This design was run with modified .lib files in place of the original ASAP7 PDK's. Gate delays, capacitances and power were changed (see the excerpt below), so these are not the results of the original ASAP7. The PDK's .lef, .gds and wire RC files are unchanged.

===== config.mk =====
export PLATFORM = asap7
export DESIGN_NAME = vec_mem_seq
export DESIGN_NICKNAME = d
export VERILOG_FILES = /design/src/rtl/vec_mem_seq.sv
export SDC_FILE = /design/constraint.sdc
export NUM_CORES = 1
export LEC_CHECK = 0
export BUFFER_PORTS_ARGS = -buffer_cell BUFx2_ASAP7_75t_R
export CELL_PAD_IN_SITES_DETAIL_PLACEMENT = 1
export CELL_PAD_IN_SITES_GLOBAL_PLACEMENT = 1
export CORE_UTILIZATION = 40
export CORNER = TC
export DETAILED_ROUTE_END_ITERATION = 8
export PLACE_DENSITY = 0.94
export SLEW_MARGIN = 10
export SYNTH_ARGS = -nofsm -noshare
export SYNTH_HDL_FRONTEND = slang
export SYNTH_SLANG_ARGS = --single-unit
export TC_NLDM_LIB_FILES = /design/modified/asap7sc7p5t_AO_RVT_TT_nldm_211120.lib /design/modified/asap7sc7p5t_INVBUF_RVT_TT_nldm_220122.lib /design/modified/asap7sc7p5t_OA_RVT_TT_nldm_211120.lib /design/modified/asap7sc7p5t_SIMPLE_RVT_TT_nldm_211120.lib /design/modified/asap7sc7p5t_SEQ_RVT_TT_nldm_220123.lib

===== constraint.sdc =====
# times in ps, capacitances in fF
create_clock -name Clk1 -period 600 [get_ports Clk1]
set_input_delay 30 -clock Clk1 [delete_from_list [all_inputs] [get_ports Clk1]]
set_output_delay 30 -clock Clk1 [all_outputs]
set_load 5 [all_outputs]

===== src/rtl/vec_mem_seq.sv =====
// ============================================================================
// vec_mem_seq : vld/vst sequencer moving vector elements between memory and
//               one vector register through a 2-stage issue/complete pipeline.
// Revision    : 1.0
// ============================================================================
`default_nettype none

module vec_mem_seq #(
  parameter int NUM_ELEM = 16,
  parameter int DATA_W   = 16,
  parameter int ADDR_W   = 16
) (
  input  logic                        Clk1,
  input  logic                        Reset,
  input  logic                        Start,
  input  logic                        Op,
  input  logic [ADDR_W-1:0]           Base,
  input  logic [2:0]                  VReg,
  input  logic [$clog2(NUM_ELEM)-1:0] Len,
  output logic                        Busy,
  output logic                        Done,
  output logic [ADDR_W-1:0]           Addr,
  output logic                        RD,
  output logic                        WR,
  output logic [DATA_W-1:0]           DataOut,
  input  logic [DATA_W-1:0]           DataIn,
  output logic [2:0]                  vAddr,
  output logic [$clog2(NUM_ELEM)-1:0] vElem,
  output logic                        vRD_s,
  output logic                        vWR_s,
  output logic [DATA_W-1:0]           vDataIn,
  input  logic [DATA_W-1:0]           vDataOut
);

  localparam int EW = $clog2(NUM_ELEM);

  typedef enum logic [1:0] {
    S_IDLE  = 2'd0,
    S_ISSUE = 2'd1,
    S_DRAIN = 2'd2,
    S_FIN   = 2'd3
  } state_t;

  state_t            state_q, state_d;
  logic              op_q, op_d;
  logic [ADDR_W-1:0] base_q, base_d;
  logic [2:0]        vreg_q, vreg_d;
  logic [EW-1:0]     last_q, last_d;
  logic [EW-1:0]     idx_q, idx_d;
  logic              cvalid_q, cvalid_d;
  logic [EW-1:0]     cidx_q, cidx_d;

  logic              issue;
  logic              cmp;

  always_ff @(posedge Clk1) begin
    if (!Reset) begin
      state_q  <= S_IDLE;
      op_q     <= 1'b0;
      base_q   <= '0;
      vreg_q   <= '0;
      last_q   <= '0;
      idx_q    <= '0;
      cvalid_q <= 1'b0;
      cidx_q   <= '0;
    end else begin
      state_q  <= state_d;
      op_q     <= op_d;
      base_q   <= base_d;
      vreg_q   <= vreg_d;
      last_q   <= last_d;
      idx_q    <= idx_d;
      cvalid_q <= cvalid_d;
      cidx_q   <= cidx_d;
    end
  end

  always_comb begin
    state_d  = state_q;
    op_d     = op_q;
    base_d   = base_q;
    vreg_d   = vreg_q;
    last_d   = last_q;
    idx_d    = idx_q;
    // The element issued this cycle completes in the next one.
    cvalid_d = (state_q == S_ISSUE);
    cidx_d   = idx_q;
    case (state_q)
      S_IDLE: begin
        if (Start) begin
          op_d    = Op;
          base_d  = Base;
          vreg_d  = VReg;
          // Len=0 wraps to NUM_ELEM-1, i.e. a full vector.
          last_d  = Len - EW'(1);
          idx_d   = '0;
          state_d = S_ISSUE;
        end
      end
      S_ISSUE: begin
        if (idx_q == last_q) begin
          state_d = S_DRAIN;
        end else begin
          idx_d = idx_q + EW'(1);
        end
      end
      S_DRAIN: state_d = S_FIN;
      S_FIN:   state_d = S_IDLE;
      default: state_d = S_IDLE;
    endcase
  end

  assign issue = (state_q == S_ISSUE);
  assign cmp   = cvalid_q;

  always_comb begin
    Busy    = (state_q == S_ISSUE) || (state_q == S_DRAIN);
    Done    = (state_q == S_FIN);
    RD      = issue & ~op_q;
    vRD_s   = issue &  op_q;
    vWR_s   = cmp   & ~op_q;
    WR      = cmp   &  op_q;
    Addr    = '0;
    DataOut = '0;
    vAddr   = '0;
    vElem   = '0;
    vDataIn = '0;
    // Load drives Addr when issuing, store only when completing.
    if (RD) begin
      Addr = base_q + {{(ADDR_W-EW){1'b0}}, idx_q};
    end else if (WR) begin
      Addr    = base_q + {{(ADDR_W-EW){1'b0}}, cidx_q};
      DataOut = vDataOut;
    end
    if (vRD_s) begin
      vAddr = vreg_q;
      vElem = idx_q;
    end else if (vWR_s) begin
      vAddr   = vreg_q;
      vElem   = cidx_q;
      vDataIn = DataIn;
    end
  end

endmodule

`default_nettype wire


===== asap7_excerpts/config.mk =====
# Excerpt of asap7/config.mk
# The design's config.mk overrides what is set with ?=.
export DONT_USE_CELLS          = *x1p*_ASAP7* *xp*_ASAP7*
export DONT_USE_CELLS          += SDF* ICG*
export PLACE_DENSITY ?= 0.60
export MIN_ROUTING_LAYER       ?= M2
export MIN_CLK_ROUTING_LAYER   ?= M4
export MAX_ROUTING_LAYER       ?= M7

===== asap7_excerpts/tech.lef =====
# Excerpt of asap7/lef/asap7_tech_1x_201209.lef
LAYER M2
  TYPE ROUTING ;
  DIRECTION HORIZONTAL ;
  WIDTH 0.018 ;
  PITCH 0.045 0.036 ;
END M2
LAYER M3
  TYPE ROUTING ;
  DIRECTION VERTICAL ;
  PITCH 0.036 ;
  WIDTH 0.018 ;
END M3
LAYER M4
  TYPE ROUTING ;
  DIRECTION HORIZONTAL ;
  PITCH 0.048 ;
  WIDTH 0.024 ;
END M4
LAYER M5
  TYPE ROUTING ;
  DIRECTION VERTICAL ;
  PITCH 0.048 ;
  WIDTH 0.024 ;
END M5
LAYER M6
  TYPE ROUTING ;
  DIRECTION HORIZONTAL ;
  PITCH 0.064 ;
  WIDTH 0.032 ;
END M6
LAYER M7
  TYPE ROUTING ;
  DIRECTION VERTICAL ;
  PITCH 0.064 ;
  WIDTH 0.032 ;
  TYPE ROUTING ;
  DIRECTION VERTICAL ;
END M7
# Excerpt of asap7/lef/asap7sc7p5t_28_R_1x_220121a.lef
SITE asap7sc7p5t
  CLASS CORE ;
  SIZE 0.054 BY 0.270 ;
END asap7sc7p5t

===== asap7_excerpts/setRC.tcl =====
# Excerpt of asap7/setRC.tcl
# kohm/um and fF/um, for estimates until the routed wires are extracted.
set_layer_rc -layer M2 -resistance 4.62311E-02 -capacitance 1.84542E-01
set_layer_rc -layer M3 -resistance 3.63251E-02 -capacitance 1.53955E-01
set_layer_rc -layer M4 -resistance 2.03083E-02 -capacitance 1.89434E-01
set_layer_rc -layer M5 -resistance 1.93005E-02 -capacitance 1.71593E-01
set_layer_rc -layer M6 -resistance 1.18619E-02 -capacitance 1.76146E-01
set_layer_rc -layer M7 -resistance 1.25311E-02 -capacitance 1.47030E-01
set_wire_rc -signal -resistance 3.23151E-02 -capacitance 1.73323E-01
set_wire_rc -clock -resistance 5.13971E-02 -capacitance 1.44549E-01

===== asap7_excerpts/modified/cells.lib =====
/* modified .lib (not the original values) */
/* An excerpt, not the whole library; the values are the modified ones that the flow read. Cells:
   for some kinds of gate, the type with the most instances after synthesis (run 1). Some cells of
   the worst setup path after synthesis (run 1) are included. Delay tables are given for some arcs
   of that path, cut to the rows and columns near its slews and loads. Of an arc's conditions, only
   those that set its delay on the path are kept. Further tables are examples, with their first few
   index points only. Units and nominal conditions, the same in each file, are given once.
   Everything else is left out. */
/* /design/modified/asap7sc7p5t_AO_RVT_TT_nldm_211120.lib (modified) */
library (asap7sc7p5t_AO_RVT_TT_nldm_211120) {
  delay_model : table_lookup;
  capacitive_load_unit (1,ff);
  leakage_power_unit : "1pW";
  time_unit : "1ps";
  voltage_unit : "1V";
  input_threshold_pct_fall : 50;
  input_threshold_pct_rise : 50;
  nom_voltage : 0.7;
  output_threshold_pct_fall : 50;
  output_threshold_pct_rise : 50;
  slew_lower_threshold_pct_fall : 10;
  slew_lower_threshold_pct_rise : 10;
  slew_upper_threshold_pct_fall : 90;
  slew_upper_threshold_pct_rise : 90;
  lu_table_template (delay_template_7x7_x1) {
    variable_1 : input_net_transition;
    variable_2 : total_output_net_capacitance;
  }
  cell (AO21x1_ASAP7_75t_R) {
    area : 0.08748;
    leakage_power () {
      value : 183.213;
    }
    pin (Y) {
      direction : output;
      function : "(A1 * A2) + (B)";
      max_capacitance : 46.08;
    }
    pin (A1) {
      direction : input;
      capacitance : 0.578266;
      rise_capacitance : 0.578266;
      fall_capacitance : 0.569378;
    }
    pin (A2) {
      direction : input;
      capacitance : 0.592821;
      rise_capacitance : 0.592821;
      fall_capacitance : 0.592394;
    }
    pin (B) {
      direction : input;
      capacitance : 0.593566;
      rise_capacitance : 0.58709;
      fall_capacitance : 0.593566;
    }
  }
  cell (AOI22x1_ASAP7_75t_R) {
    area : 0.1458;
    pin (Y) {
      direction : output;
      function : "(!A1 * !B1) + (!A1 * !B2) + (!A2 * !B1) + (!A2 * !B2)";
      max_capacitance : 46.08;
      timing () {
        related_pin : "B1";
        timing_sense : negative_unate;
        timing_type : combinational;
        when : "(!A1 * A2 * B2)";
        cell_rise (delay_template_7x7_x1) {
          index_1 ("10, 20");
          index_2 ("2.88, 5.76");
          values ( \
            "20.4117, 30.5908", \
            "22.881, 33.0936" \
          );
        }
      }
    }
    pin (A1) {
      direction : input;
      capacitance : 1.1141;
      rise_capacitance : 1.1141;
      fall_capacitance : 1.09584;
    }
    pin (A2) {
      direction : input;
      capacitance : 1.25369;
      rise_capacitance : 1.25363;
      fall_capacitance : 1.25369;
    }
    pin (B1) {
      direction : input;
      capacitance : 1.01655;
      rise_capacitance : 1.01655;
      fall_capacitance : 1.01557;
    }
    pin (B2) {
      direction : input;
      capacitance : 1.1662;
      rise_capacitance : 1.15163;
      fall_capacitance : 1.1662;
    }
  }
}
/* /design/modified/asap7sc7p5t_INVBUF_RVT_TT_nldm_220122.lib (modified) */
library (asap7sc7p5t_INVBUF_RVT_TT_nldm_211120) {
  lu_table_template (delay_template_7x7_x1) {
    variable_1 : input_net_transition;
    variable_2 : total_output_net_capacitance;
  }
  power_lut_template (power_template_7x7_x1) {
    variable_1 : input_transition_time;
    variable_2 : total_output_net_capacitance;
  }
  cell (BUFx2_ASAP7_75t_R) {
    area : 0.0729;
    leakage_power () {
      value : 221.01;
    }
    pin (Y) {
      direction : output;
      function : "A";
      max_capacitance : 92.16;
      timing () {
        related_pin : "A";
        timing_sense : positive_unate;
        timing_type : combinational;
        cell_fall (delay_template_7x7_x1) {
          index_1 ("20, 40, 80");
          index_2 ("1.44, 2.88, 5.76");
          values ( \
            "17.6374, 19.8461, 23.6915", \
            "22.4008, 24.732, 28.6422", \
            "28.9714, 31.4831, 35.5946" \
          );
        }
      }
      internal_power () {
        related_pin : "A";
        rise_power (power_template_7x7_x1) {
          index_1 ("5, 10, 20");
          index_2 ("1.44, 2.88, 5.76");
          values ( \
            "0.168579, 0.176641, 0.183921", \
            "0.165044, 0.172436, 0.18068", \
            "0.157684, 0.162403, 0.167697" \
          );
        }
      }
    }
    pin (A) {
      direction : input;
      capacitance : 0.454137;
      rise_capacitance : 0.454137;
      fall_capacitance : 0.454095;
    }
  }
  cell (INVx1_ASAP7_75t_R) {
    area : 0.04374;
    leakage_power () {
      value : 87.4815;
    }
    pin (Y) {
      direction : output;
      function : "!A";
      max_capacitance : 46.08;
      timing () {
        related_pin : "A";
        timing_sense : negative_unate;
        timing_type : combinational;
        cell_rise (delay_template_7x7_x1) {
          index_1 ("10, 20, 40");
          index_2 ("1.44, 2.88, 5.76");
          values ( \
            "7.31802, 10.9071, 18.1049", \
            "9.61922, 13.3337, 20.4482", \
            "13.0401, 17.7887, 25.176" \
          );
        }
      }
    }
    pin (A) {
      direction : input;
      capacitance : 0.712917;
      rise_capacitance : 0.712917;
      fall_capacitance : 0.712594;
    }
  }
}
/* /design/modified/asap7sc7p5t_OA_RVT_TT_nldm_211120.lib (modified) */
library (asap7sc7p5t_OA_RVT_TT_nldm_211120) {
  lu_table_template (delay_template_7x7_x1) {
    variable_1 : input_net_transition;
    variable_2 : total_output_net_capacitance;
  }
  power_lut_template (power_template_7x7_x1) {
    variable_1 : input_transition_time;
    variable_2 : total_output_net_capacitance;
  }
  cell (OA211x2_ASAP7_75t_R) {
    area : 0.11664;
    leakage_power () {
      value : 263.02;
    }
    pin (Y) {
      direction : output;
      function : "(A1 * B * C) + (A2 * B * C)";
      max_capacitance : 92.16;
      timing () {
        related_pin : "A1";
        timing_sense : positive_unate;
        timing_type : combinational;
        cell_rise (delay_template_7x7_x1) {
          index_1 ("5, 10");
          index_2 ("1.44, 2.88, 5.76");
          values ( \
            "23.4443, 27.1753, 33.4047", \
            "24.7, 28.4357, 34.6576" \
          );
        }
      }
      internal_power () {
        related_pin : "C";
        when : "(!A1 * A2 * B)";
        rise_power (power_template_7x7_x1) {
          index_1 ("5, 10");
          index_2 ("1.44, 2.88");
          values ( \
            "0.114944, 0.11872", \
            "0.11374, 0.117601" \
          );
        }
      }
    }
    pin (A1) {
      direction : input;
      capacitance : 0.434402;
      rise_capacitance : 0.429979;
      fall_capacitance : 0.434402;
    }
    pin (A2) {
      direction : input;
      capacitance : 0.460048;
      rise_capacitance : 0.459819;
      fall_capacitance : 0.460048;
    }
    pin (B) {
      direction : input;
      capacitance : 0.350493;
      rise_capacitance : 0.350493;
      fall_capacitance : 0.344919;
    }
    pin (C) {
      direction : input;
      capacitance : 0.359964;
      rise_capacitance : 0.359964;
      fall_capacitance : 0.352312;
    }
  }
}
/* /design/modified/asap7sc7p5t_SIMPLE_RVT_TT_nldm_211120.lib (modified) */
library (asap7sc7p5t_SIMPLE_RVT_TT_nldm_211120) {
  lu_table_template (delay_template_7x7_x1) {
    variable_1 : input_net_transition;
    variable_2 : total_output_net_capacitance;
  }
  cell (AND2x2_ASAP7_75t_R) {
    area : 0.08748;
    leakage_power () {
      value : 212.696;
    }
    pin (Y) {
      direction : output;
      function : "(A * B)";
      max_capacitance : 92.16;
      timing () {
        related_pin : "A";
        timing_sense : positive_unate;
        timing_type : combinational;
        cell_rise (delay_template_7x7_x1) {
          index_1 ("5, 10");
          index_2 ("1.44, 2.88, 5.76");
          values ( \
            "20.4065, 24.1694, 30.7071", \
            "21.6785, 25.4301, 31.993" \
          );
        }
      }
    }
    pin (A) {
      direction : input;
      capacitance : 0.594491;
      rise_capacitance : 0.594491;
      fall_capacitance : 0.578227;
    }
    pin (B) {
      direction : input;
      capacitance : 0.647376;
      rise_capacitance : 0.647011;
      fall_capacitance : 0.647376;
    }
  }
  cell (FAx1_ASAP7_75t_R) {
    area : 0.20412;
    pin (CON) {
      direction : output;
      function : "(!A * !B) + (!A * !CI) + (!B * !CI)";
      max_capacitance : 46.08;
      timing () {
        related_pin : "A";
        timing_sense : negative_unate;
        timing_type : combinational;
        when : "(!B * CI)";
        cell_fall (delay_template_7x7_x1) {
          index_1 ("10, 20");
          index_2 ("1.44, 2.88");
          values ( \
            "19.7861, 27.893", \
            "22.2383, 30.3879" \
          );
        }
      }
    }
    pin (SN) {
      direction : output;
      function : "(A * B * !CI) + (A * !B * CI) + (!A * B * CI) + (!A * !B * !CI)";
      max_capacitance : 46.08;
    }
    pin (A) {
      direction : input;
      capacitance : 1.90004;
      rise_capacitance : 1.89622;
      fall_capacitance : 1.90004;
    }
    pin (B) {
      direction : input;
      capacitance : 2.07658;
      rise_capacitance : 2.07569;
      fall_capacitance : 2.07658;
    }
    pin (CI) {
      direction : input;
      capacitance : 1.55424;
      rise_capacitance : 1.55199;
      fall_capacitance : 1.55424;
    }
  }
  cell (MAJx2_ASAP7_75t_R) {
    area : 0.13122;
    leakage_power () {
      value : 314.626;
    }
    pin (Y) {
      direction : output;
      function : "(A * B) + (A * C) + (B * C)";
      max_capacitance : 92.16;
    }
    pin (A) {
      direction : input;
      capacitance : 0.621523;
      rise_capacitance : 0.621144;
      fall_capacitance : 0.621523;
    }
    pin (B) {
      direction : input;
      capacitance : 1.17282;
      rise_capacitance : 1.16352;
      fall_capacitance : 1.17282;
    }
    pin (C) {
      direction : input;
      capacitance : 0.99737;
      rise_capacitance : 0.99737;
      fall_capacitance : 0.996505;
    }
  }
  cell (NAND2x1_ASAP7_75t_R) {
    area : 0.08748;
    leakage_power () {
      value : 85.7614;
    }
    pin (Y) {
      direction : output;
      function : "(!A) + (!B)";
      max_capacitance : 46.08;
      timing () {
        related_pin : "A";
        timing_sense : negative_unate;
        timing_type : combinational;
        cell_rise (delay_template_7x7_x1) {
          index_1 ("5, 10");
          index_2 ("0.72, 1.44");
          values ( \
            "6.74512, 8.67185", \
            "7.86013, 9.8501" \
          );
        }
      }
    }
    pin (A) {
      direction : input;
      capacitance : 0.901067;
      rise_capacitance : 0.901067;
      fall_capacitance : 0.868114;
    }
    pin (B) {
      direction : input;
      capacitance : 0.901201;
      rise_capacitance : 0.899847;
      fall_capacitance : 0.901201;
    }
  }
  cell (NOR2x1_ASAP7_75t_R) {
    area : 0.08748;
    leakage_power () {
      value : 128.839;
    }
    pin (Y) {
      direction : output;
      function : "(!A * !B)";
      max_capacitance : 46.08;
      timing () {
        related_pin : "A";
        timing_sense : negative_unate;
        timing_type : combinational;
        cell_rise (delay_template_7x7_x1) {
          index_1 ("5, 10");
          index_2 ("0.72, 1.44, 2.88");
          values ( \
            "9.59102, 12.4904, 18.2021", \
            "11.1448, 14.0671, 19.8085" \
          );
        }
      }
    }
    pin (A) {
      direction : input;
      capacitance : 1.15156;
      rise_capacitance : 1.1083;
      fall_capacitance : 1.15156;
    }
    pin (B) {
      direction : input;
      capacitance : 1.16976;
      rise_capacitance : 1.16976;
      fall_capacitance : 1.16692;
    }
  }
  cell (OR2x2_ASAP7_75t_R) {
    area : 0.08748;
    pin (Y) {
      direction : output;
      function : "(A) + (B)";
      max_capacitance : 92.16;
      timing () {
        related_pin : "B";
        timing_sense : positive_unate;
        timing_type : combinational;
        cell_fall (delay_template_7x7_x1) {
          index_1 ("10, 20, 40");
          index_2 ("2.88, 5.76, 11.52");
          values ( \
            "18.4401, 22.2553, 28.9823", \
            "20.5999, 24.4184, 31.149", \
            "24.6171, 28.455, 35.2018" \
          );
        }
      }
    }
    pin (A) {
      direction : input;
      capacitance : 0.542187;
      rise_capacitance : 0.53014;
      fall_capacitance : 0.542187;
    }
    pin (B) {
      direction : input;
      capacitance : 0.557217;
      rise_capacitance : 0.557217;
      fall_capacitance : 0.555928;
    }
  }
  cell (OR3x1_ASAP7_75t_R) {
    area : 0.08748;
    leakage_power () {
      value : 131.386;
    }
    pin (Y) {
      direction : output;
      function : "(A) + (B) + (C)";
      max_capacitance : 46.08;
    }
    pin (A) {
      direction : input;
      capacitance : 0.632915;
      rise_capacitance : 0.632915;
      fall_capacitance : 0.630671;
    }
    pin (B) {
      direction : input;
      capacitance : 0.591776;
      rise_capacitance : 0.579665;
      fall_capacitance : 0.591776;
    }
    pin (C) {
      direction : input;
      capacitance : 0.592082;
      rise_capacitance : 0.578841;
      fall_capacitance : 0.592082;
    }
  }
  cell (OR5x1_ASAP7_75t_R) {
    area : 0.11664;
    pin (Y) {
      direction : output;
      function : "(A) + (B) + (C) + (D) + (E)";
      max_capacitance : 46.08;
      timing () {
        related_pin : "E";
        timing_sense : positive_unate;
        timing_type : combinational;
        cell_fall (delay_template_7x7_x1) {
          index_1 ("10, 20, 40");
          index_2 ("0.72, 1.44");
          values ( \
            "31.1752, 34.2042", \
            "32.4379, 35.4704", \
            "34.6024, 37.6441" \
          );
        }
      }
    }
    pin (A) {
      direction : input;
      capacitance : 0.552827;
      rise_capacitance : 0.552827;
      fall_capacitance : 0.551368;
    }
    pin (B) {
      direction : input;
      capacitance : 0.502544;
      rise_capacitance : 0.490227;
      fall_capacitance : 0.502544;
    }
    pin (C) {
      direction : input;
      capacitance : 0.500766;
      rise_capacitance : 0.488097;
      fall_capacitance : 0.500766;
    }
    pin (D) {
      direction : input;
      capacitance : 0.501441;
      rise_capacitance : 0.489034;
      fall_capacitance : 0.501441;
    }
    pin (E) {
      direction : input;
      capacitance : 0.54136;
      rise_capacitance : 0.528055;
      fall_capacitance : 0.54136;
    }
  }
  cell (XNOR2x2_ASAP7_75t_R) {
    area : 0.16038;
    leakage_power () {
      value : 224.71;
    }
    pin (Y) {
      direction : output;
      function : "(A * B) + (!A * !B)";
      max_capacitance : 92.16;
      timing () {
        related_pin : "A";
        timing_sense : positive_unate;
        timing_type : combinational;
        when : "B";
        cell_rise (delay_template_7x7_x1) {
          index_1 ("5, 10");
          index_2 ("1.44, 2.88, 5.76");
          values ( \
            "13.4065, 15.669, 19.5545", \
            "14.1133, 16.3756, 20.2618" \
          );
        }
      }
    }
    pin (A) {
      direction : input;
      capacitance : 0.904569;
      rise_capacitance : 0.900605;
      fall_capacitance : 0.904569;
    }
    pin (B) {
      direction : input;
      capacitance : 0.874524;
      rise_capacitance : 0.874524;
      fall_capacitance : 0.777266;
    }
  }
}
/* /design/modified/asap7sc7p5t_SEQ_RVT_TT_nldm_220123.lib (modified) */
library (asap7sc7p5t_SEQ_RVT_TT_nldm_220123) {
  lu_table_template (delay_template_7x7) {
    variable_1 : input_net_transition;
    variable_2 : total_output_net_capacitance;
  }
  power_lut_template (passive_power_template_7x1) {
    variable_1 : input_transition_time;
  }
  cell (DFFHQNx1_ASAP7_75t_R) {
    area : 0.2916;
    leakage_power () {
      value : 431.906;
    }
    pin (QN) {
      direction : output;
      function : "IQN";
      max_capacitance : 46.08;
      timing () {
        related_pin : "CLK";
        timing_sense : non_unate;
        timing_type : rising_edge;
        cell_fall (delay_template_7x7) {
          index_1 ("5, 10");
          index_2 ("0.72, 1.44, 2.88, 5.76");
          values ( \
            "30.4157, 33.9215, 39.4931, 47.8187", \
            "31.5807, 35.0856, 40.6577, 48.9836" \
          );
        }
      }
    }
    pin (CLK) {
      direction : input;
      capacitance : 0.455747;
      rise_capacitance : 0.455488;
      fall_capacitance : 0.455747;
      internal_power () {
        when : "(!D * !QN)";
        fall_power (passive_power_template_7x1) {
          index_1 ("5, 10");
          values ( \
            "0.545145, 0.541885" \
          );
        }
      }
    }
    pin (D) {
      direction : input;
      capacitance : 0.536469;
      rise_capacitance : 0.536469;
      fall_capacitance : 0.533478;
    }
    ff (IQN,IQNN) {
      clocked_on : "CLK";
      next_state : "!D";
    }
  }
}

(results with the modified .lib)
== Use of the excerpt's cells after synthesis (run 1) ==
{| class="wikitable"
|+ Instances and area
! cell type !! count !! area of all instances (sq um)
|-
| BUFx2 || 54 || 3.937
|-
| DFFHQNx1 || 35 || 10.206
|-
| INVx1 || 29 || 1.268
|-
| NAND2x1 || 28 || 2.449
|-
| OA211x2 || 26 || 3.033
|-
| AND2x2 || 26 || 2.274
|-
| OR3x1 || 16 || 1.400
|-
| AO21x1 || 11 || 0.962
|-
| OR2x2 || 10 || 0.875
|-
| XNOR2x2 || 8 || 1.283
|-
| NOR2x1 || 6 || 0.525
|-
| MAJx2 || 5 || 0.656
|-
| FAx1 || 2 || 0.408
|-
| AOI22x1 || 2 || 0.292
|-
| OR5x1 || 2 || 0.233
|-
| other types (17) || 83 || 9.696
|-
| all cells || 343 || 39.497
|}

== Cell delays on the worst setup path before layout (run 1) ==
OpenSTA, ideal clock, no wires.

* Path type: register -> output
* Clock arrival at the launching flip-flop: 0.0 ps

{| class="wikitable"
|+ Arcs
! cell type !! arc !! edge in and out !! input slew (ps) !! fanout !! output load (fF) !! arc delay (ps) !! arrival at the output (ps)
|-
| DFFHQNx1 || CLK to QN || rise to fall || 0.0 || 2 || 2.35 || 36.3 || 36.3
|-
| BUFx2 || A to Y || fall to fall || 21.0 || 5 || 4.16 || 21.8 || 58.1
|-
| INVx1 || A to Y || fall to rise || 13.8 || 1 || 1.90 || 9.3 || 67.4
|-
| FAx1 || A to CON || rise to fall || 12.7 || 2 || 1.89 || 23.0 || 90.4
|-
| MAJx2 || C to Y || fall to fall || 35.8 || 1 || 1.00 || 33.6 || 124.0
|-
| MAJx3 || C to Y || fall to fall || 10.6 || 8 || 4.77 || 37.3 || 161.3
|-
| OR2x2 || B to Y || fall to fall || 19.8 || 5 || 3.39 || 21.2 || 182.5
|-
| OR5x1 || E to Y || fall to fall || 11.9 || 2 || 1.26 || 33.7 || 216.2
|-
| AO21x1 || A2 to Y || fall to fall || 13.6 || 1 || 1.02 || 20.6 || 236.8
|-
| AOI22x1 || B1 to Y || fall to rise || 10.7 || 1 || 5.00 || 28.1 || 264.9
|}

* Data arrival time: 264.9 ps
* Required time: 570.0 ps
* Slack: 305.1 ps

(results with the modified .lib)
==> results of run 1 <==
==> stage by stage <==
step | cells | setup WS, ps | area, um2 | utilization (%)
global placement | 477 | 285 | 45.9 | 47.8
CTS | 485 | 239 | 46.6 | 48.5
floorplan | 343 | 305 | 39.5 | -
detailed placement | 477 | 279 | 45.9 | 47.8
finish | 485 | 238 | 46.6 | 48.5
global route | 485 | 224 | 46.6 | 48.5
==> sequential cells by signal (all words and copies together) (netlist names) <==
signal,cells
base_q,16
cidx_d,4
cidx_q,4
cmp,1
last_q,4
op_q,1
state_q,2
vreg_q,3
==> placed cells by master (no fill, tap or decap), types with 2 or more instances in the layout <==
| cell | synthesis | routed |
|---|---|---|
| AND3x1 | 24 | 24 |
| OR3x1 | 16 | 16 |
| OR4x1 | 7 | 7 |
| DFFHQNx1 | 35 | 35 |
| BUFx4f | 0 | 2 |
| AO22x1 | 2 | 2 |
| AOI22x1 | 2 | 2 |
| AO21x1 | 11 | 11 |
| BUFx2 | 54 | 125 |
| OAI22x1 | 6 | 6 |
| AOI21x1 | 5 | 5 |
| OA21x2 | 8 | 8 |
| XOR2x2 | 8 | 8 |
| INVx1 | 29 | 29 |
| AND4x1 | 2 | 2 |
| XNOR2x2 | 8 | 8 |
| OAI21x1 | 3 | 3 |
| OR5x1 | 2 | 2 |
| NOR2x1 | 6 | 6 |
| AO221x1 | 5 | 5 |
| NAND2x1 | 28 | 28 |
| FAx1 | 2 | 2 |
| OA211x2 | 26 | 26 |
| MAJx2 | 5 | 5 |
| AO32x1 | 5 | 5 |
| AND2x2 | 26 | 26 |
| OR2x2 | 10 | 10 |
==> cell families after synthesis <==
kind of cell,share of synthesized area (%)
compound gates,22.8
buf+inv,14.5
flops,25.8
fa+ha+maj,3.06
xor+xnor,6.50
simple gates,27.3
==> metal layers <==
metal	wire [um]	share of wire, %	GRT usage, %
M2	340	36	17.0
M3	447	48	16.1
M4	95	10	2.73
M5	50	5.4	2.35
M6	0	0	0
M7	0	0	0
==> final cells by class <==
| cell class | count | share of cell area (%) |
|---|---|---|
| clock buffers | 8 | 1.44 |
| inverters | 29 | 2.72 |
| multi-input cells | 221 | 50.6 |
| flip-flops and latches | 35 | 21.9 |
| well taps | 72 | 4.51 |
| repair buffers | 120 | 18.8 |
==> final timing paths <==
kind                     end  cells after the start
setup reg to reg   cidx_d[0]                      6
hold reg to reg    last_q[2]                      2
setup / recovery    Addr[14]                      6
hold / removal    base_q[12]                      2
==> power groups by stage <==
stage               clock network (mW)  logic, mW  registers, mW
floorplan                            0     0.0922         0.0885
global placement                     0     0.0877         0.0999
detailed placement                   0     0.0890          0.100
CTS                             0.0375     0.0893         0.0978
global route                    0.0397     0.0931         0.0989
finish                          0.0367     0.0886         0.0979
==> worst max-delay path, cell delays in order (launching register included) <==
cell and delay, ps:
DFFHQNx1 87, OR2x2 37, INVx1 49, AND2x2 45
AO221x1 28, AO22x2 23, BUFx2 19
==> metrics.csv, run 1 <==
metric;value;unit
status;completed;
P_leak;67.7;nW
Worst slew margin;59.9;%
via count;3178;
CTS tree;done;
post-synth top area share;25.8;%
most frequent cells after synthesis;BUFx2, DFFHQNx1, INVx1;
max_cap viols;0;
starting density of the core;41.1;%
first-pass GRT wire length;1450;um
port bufs;119;
Post-synth ARST share;0;%
switching share of power;40.4;%
GR Overflow Total;0;
routability congestion estimate;0.583;
Logic pwr share;39.7;%
CTS H-tree depth;2;
origin of the worst setup path;op_q;
R2R Path Start;state_q[1];
post-synthesis sequential area ratio;25.8;%
Tcrit/Tclk final;60.3;%
Synth warnings;1;
CTS max path bufs;2;
number of DRC markers in iteration 0;89;
Power, Total;0.223;mW
min-delay worst type;input pin to flop;
Crit Path Max Fanout;31;
register clock-pin slew on the reported worst setup and hold paths;22;ps
post-DP HPWL;762;um
Final TNS setup;0;ps
Critical Path End Type;output port;
Synth area leaders;DFFHQNx1, BUFx2, OA211x2, NAND2x1, AND2x2;
cell area after synthesis;39.5;um2
Int Pwr;0.133;mW
endpoints failing hold;0;
multi-input logic area;23.6;um2
critical path type;flop to output port;
Net Count, Synth;404;
Die Wd;11.9;um
fmax;2760;MHz
worst-skew pair later-pin latency;36;ps
# Post-CTS Setup Buffers;0;
WL/cell;1.92;um
Layout Skew;2.99;ps
Antenna diodes;0;
DIE AREA;142;um2
Placeable Area;96.1;um2
WP data arrival;332;ps
Distinct cells, synth;32;
WL final;933;um
FF/Latch Area;10.2;um2
Slew @ Worst Pin;128;ps
# rows;36;
gr usage total;7.83;%
worst path required time;570;ps
sequential power share;43.9;%
Net Switching;0.0902;mW
pins over their slew limit;0;
CTS Buf Count;5;
ANT nets after route;0;
P&R area growth vs syn;17.9;%
DRT Pass-1 Iters;4;
Final Setup Violations;0;
post-synth top area cell;DFFHQNx1;
Peak VDD IR;0.00131;V
Fin Hold WS;21.3;ps
flop-to-flop setup slack;396;ps
CP startpoint kind;flop;
largest net degree at the start of global routing;53;
post-cts sizing count;0;
synthesized instance count;343;
Post-CTS Hold Buffers;0;
Post-Syn Area per Cell;0.115;um2
min-delay src;Base[12];
DIE HEIGHT;11.9;um
Power Dens Cells;4790;mW/mm2
vias in the first global route;3208;
Final min period;362;ps
nets;473;
flops & latches, synth;35;
# IOs;120;
DRC viols;0;
count leader, synth;BUFx2;
vias per cell;6.55;
TritonCTS Sinks;35;
power share of the clock group;16.4;%
filler cell count;727;
top_reg_cell synth;DFFHQNx1;
Clock Tree Root;BUFx2;
ratio of cells with drive above 1 in the final layout;54.0;%
RSZ-0062 raised after global routing;no;
Note: power is estimated with default switching activity, not from simulation.
==> run 2, diff against run 1 <==
CORE_UTILIZATION = 34   (was 40)
PLACE_DENSITY = 0.86   (was 0.94)
clock period = 300 ps   (was 600 ps; I/O delays follow)
(results with the modified .lib)
==> metrics.csv, run 2 (synthesis gave the netlist of run 1 again) <==
metric;value;unit;change
register clock-pin slew on the reported worst setup and hold paths;16;ps;-7 ps
P&R area growth vs syn;25.2;%;
RSZ-0062 raised after global routing;yes;;
gr usage total;7.25;%;-0.58 points
Final Setup Violations;11;;+11
nets;497;;+5.1%
critical path type;flop to output port;;
post-placement cell count;495;;+3.8%
Final Non-Filler Cells;515;;+6.2%
most common cell after layout, fill and taps aside;BUFx2;;
Slew @ Worst Pin;119;ps;-8.95 ps
status;finished, violations left;;
Critical Path End Type;output port;;
most frequent cells in the layout;BUFx2, DFFHQNx1, BUFx3;;
Antenna diodes;0;;unchanged
first-pass GRT wire length;1580;um;+8.8%
vias in the first global route;3354;;+4.6%
Die Wd;12.8;um;+7.1%
pins over their slew limit;0;;unchanged
CTS Buf Count;5;;unchanged
fmax;3180;MHz;
DIE AREA;163;um2;+15%
endpoints failing hold;0;;unchanged
GR Util M4;2.33;%;-0.40 points
worst-skew pair later-pin latency;38;ps;+3 ps
ratio of cells with drive above 1 in the final layout;56.8;%;+2.8 points
Fin Hold WS;4.45;ps;-16.8 ps
port bufs;119;;unchanged
via count;3383;;+6.5%
DIE HEIGHT;12.8;um;+7.1%
Clock Tree Root;BUFx4;;
post-DP HPWL;794;um;+4.2%
Layout Skew;1.99;ps;-1.01 ps
GR Overflow Total;0;;unchanged
Power Dens Cells;9650;mW/mm2;+100%
Place WS;15.6;ps;-263 ps
worst path required time;285;ps;-285 ps
# rows;39;;+8.3%
Crit Path Max Fanout;3;;-90%
Top Usage Layer GRT;M2;;
Post-CTS Hold Buffers;0;;unchanged
DRT Pass-1 Iters;4;;unchanged
Worst slew margin;62.7;%;+2.8 points
Final min period;315;ps;
TritonCTS Sinks;35;;unchanged
Peak VDD IR;0.00255;V;+95%
CTS max path bufs;2;;unchanged
starting density of the core;34.9;%;-6.2 points
WP data arrival;300;ps;-32 ps
largest reg by FF count;base_q;;
max FFs per register;16;;unchanged
M2 GRT Util;15.3;%;-1.7 points
M3 Use GR;15.2;%;-0.90 points
max_cap viols;0;;unchanged
# IOs;120;;unchanged
filler cell count;779;;+7.2%
WL/cell;1.97;um;+2.6%
WL final;1020;um;+8.9%
Power, Total;0.477;mW;+110%
routability congestion estimate;0.561;;-3.8%
number of DRC markers in iteration 0;77;;-13%
DRC viols;0;;unchanged
final worst slack;-14.7;ps;-253 ps
P_leak;77.3;nW;+14%
Tcrit/Tclk final;105;%;
CP startpoint kind;flop;;
min-delay worst type;input pin to flop;;
largest net degree at the start of global routing;53;;unchanged
Placeable Area;113;um2;+18%
ANT nets after route;0;;unchanged
vias per cell;6.57;;+0.25%
CTS tree;done;;
CTS H-tree depth;2;;unchanged
failing checks;negative setup slack;;
[run 2: cell types whose count changed in the layout (fill, tap and decap cells not counted), sizes merged]
cell	previous run	this run
MAJ	6	7
BUF	128	151
[run 2: metal layers]
metal	routed length, um	up-vias
M4	93	67
M3	505	211
M7	0	-
M5	50	0
M1	-	1330
M6	0	0
M2	366	1775
[run 2: layout make-up]
type                    count  area, um2  share of cell area, %
inverters                  29       1.27                   2.57
clock buffers               8      0.816                   1.65
repair buffers            143       11.2                   22.6
well taps                  78       2.27                   4.60
flip-flops and latches     35       10.2                   20.6
multi-input cells         222       23.7                   48.0
[run 2: repair_timing]
item | in CTS | in global routing
setup endpoints to repair | 11 | 12
gates cloned | 1 | 0
resized for setup | 15 | 4
pin swaps | 15 | 8
setup buffers | 6 | 7
[run 2: per-stage QoR]
| stage | instance area, um2 | utilization [%] | setup TNS (ps) |
|---|---|---|---|
| finish | 49.4 | 43.7 | -86.8 |
| global route | 49.4 | 43.7 | -169 |
| CTS | 48.9 | 43.3 | -116 |
| detailed placement | 47.1 | 41.6 | 0 |
| global placement | 47.1 | 41.6 | 0 |
| floorplan | 39.5 | - | 0 |
[run 2: critical path, cell delays in order, from the launching register on]
cell	delay, ps
DFFHQNx1	41
NOR2x1	18
FAx1	26
MAJx2	34
MAJx3	33
OR3x1	23
AND2x2	20
AO221x1	27
AO22x2	24
BUFx6f	14
[run 2: final timing paths]
path / startpoint / endpoint / slack, ps / cells after the start
max reg2reg: state_q[1] / cidx_d[0] / 104 / 6
min reg2reg: last_q[2] / last_q[2] / 53 / 2
max: base_q[0] / Addr[14] / -15 / 9
min: Base[10] / base_q[10] / 4 / 2
[run 2: power breakdown]
group	total [mW]	internal, mW	switching [mW]
registers	0.186	0.161	0.0245
clock network	0.0868	0.0444	0.0424
logic	0.205	0.0868	0.118
total	0.477	0.292	0.185
==> run 3, diff against run 2 <==
SETUP_SLACK_MARGIN = 15.0   (was default)
(results with the modified .lib)
==> metrics.csv, run 3 (synthesis gave the netlist of run 1 again) <==
metric;value;unit;change
status;finished, violations left;;
Tcrit/Tclk final;105;%;+0.59 points
worst path required time;285;ps;about the same
Crit Path Max Fanout;5;;+2
number of DRC markers in iteration 0;98;;+27%
FF/Latch Area;10.2;um2;unchanged
routability congestion estimate;0.561;;unchanged
DRT M2 WL;379;um;+3.6%
# rows;39;;unchanged
endpoints failing hold;0;;unchanged
Slew @ Worst Pin;122;ps;+2.40 ps
port bufs;119;;unchanged
sequential power share;38.6;%;-0.3 points
Int Pwr;0.294;mW;+0.55%
CTS tree;done;;
M3 WL post-DR;511;um;+1.2%
switching share of power;38.7;%;about the same
ratio of cells with drive above 1 in the final layout;56.8;%;unchanged
final worst slack;-16.5;ps;-1.76 ps
gr usage total;7.32;%;+0.068 points
DIE HEIGHT;12.8;um;unchanged
Logic pwr share;43.2;%;+0.3 points
WL final;1030;um;+1.1%
via count;3375;;-0.24%
Worst slew margin;62.0;%;-0.75 points
DRC viols;0;;unchanged
post-layout util;43.8;%;+0.090 points
most frequent cells in the layout;BUFx2, DFFHQNx1, BUFx3;;
multi-input logic area;23.7;um2;unchanged
ANT nets after route;0;;unchanged
Fin Hold WS;4.51;ps;+0.0623 ps
Post-CTS Hold Buffers;0;;unchanged
P&R area growth vs syn;25.4;%;
Final Setup Violations;10;;-1
CP startpoint kind;flop;;
Power Dens Cells;9690;mW/mm2;+0.39%
routed wl M4;86;um;-7.5%
starting density of the core;34.9;%;unchanged
GR Overflow Total;0;;unchanged
DRT Pass-1 Iters;3;;-1
fmax;3160;MHz;-0.56%
Peak VDD IR;0.00261;V;+2.3%
TritonCTS Sinks;35;;unchanged
CTS H-tree depth;2;;unchanged
Critical Path End Type;output port;;
failing checks;negative setup slack;;
critical path type;flop to output port;;
flop-to-flop setup slack;104;ps;about the same
# IOs;120;;unchanged
min-delay worst type;input pin to flop;;
max_cap viols;0;;unchanged
first-pass GRT wire length;1590;um;+0.57%
filler cell count;793;;+1.8%
WL/cell;1.99;um;+1.1%
Clock Tree Root;BUFx4;;
Layout Skew;2.41;ps;+0.428 ps
max FFs per register;16;;unchanged
pins over their slew limit;0;;unchanged
vias per cell;6.55;;-0.24%
most common cell after layout, fill and taps aside;BUFx2;;
nets;497;;unchanged
WP data arrival;302;ps;+2 ps
Antenna diodes;0;;unchanged
Net Switching;0.186;mW;+0.68%
largest reg by FF count;base_q;;
RSZ-0062 raised after global routing;yes;;
Final min period;316;ps;+1.76 ps
register clock-pin slew on the reported worst setup and hold paths;16;ps;about the same
power share of the clock group;18.1;%;about the same
CTS max path bufs;2;;unchanged
vias in the first global route;3362;;+0.24%
DIE AREA;163;um2;unchanged
Placeable Area;113;um2;unchanged
Die Wd;12.8;um;unchanged
largest net degree at the start of global routing;53;;unchanged
P_leak;77.6;nW;+0.42%
CTS Buf Count;5;;unchanged
post-DP HPWL;794;um;unchanged
worst-skew pair later-pin latency;39;ps;about the same
run 3: layer usage:
layer | up-vias | part of all wire, % | track usage (%)
M6 | 0 | 0 | 0
M3 | 197 | 50 | 15.5
M5 | 0 | 4.9 | 2.33
M7 | - | 0 | 0
M4 | 67 | 8.4 | 2.33
M1 | 1330 | - | -
M2 | 1781 | 37 | 15.4
run 3: area by class of cell:
class                   count  share of cell area, %
flip-flops and latches     35                   20.6
well taps                  78                   4.59
inverters                  29                   2.56
repair buffers            143                   22.7
clock buffers               8                   1.65
multi-input cells         222                   47.9
run 3: power by group through the flow:
stage               sequential [mW]  combinational, mW  clock (mW)
finish                        0.186              0.207      0.0871
global route                  0.187              0.217      0.0924
CTS                           0.186              0.205      0.0878
detailed placement            0.190              0.197           0
global placement              0.189              0.194           0
floorplan                     0.177              0.184           0
run 3: critical path: stages, from the launching register on:
cell      delay, ps
DFFHQNx1         38
BUFx3            16
OR2x2            17
FAx1             28
INVx1            11
MAJx2            30
MAJx2            36
OR2x2            20
AO221x1          28
AO22x2           24
BUFx6f           14
run 3: worst paths after layout:
path | from | to | cells past startpoint
setup / recovery | base_q[0] | Addr[14] | 10
hold / removal | Base[10] | base_q[10] | 2
setup reg to reg | state_q[1] | cidx_d[0] | 6
hold reg to reg | last_q[2] | last_q[2] | 2
run 3: timing repair:
item	in CTS	in global routing
resized for setup	22	1
pin swaps	15	8
endpoints found under the setup margin	12	12
setup buffers	7	4
gates cloned	1	0
run 3: per-stage QoR:
stage,cell area (um2),power (mW),worst slack (ps),TNS (ps),cells
floorplan,39.5,0.361,20.1,0,343
global placement,47.1,0.383,21.5,0,495
detailed placement,47.1,0.387,15.6,0,495
CTS,49.2,0.479,-15.6,-122,511
global route,49.5,0.496,-24.1,-204,515
finish,49.5,0.480,-16.5,-125,515
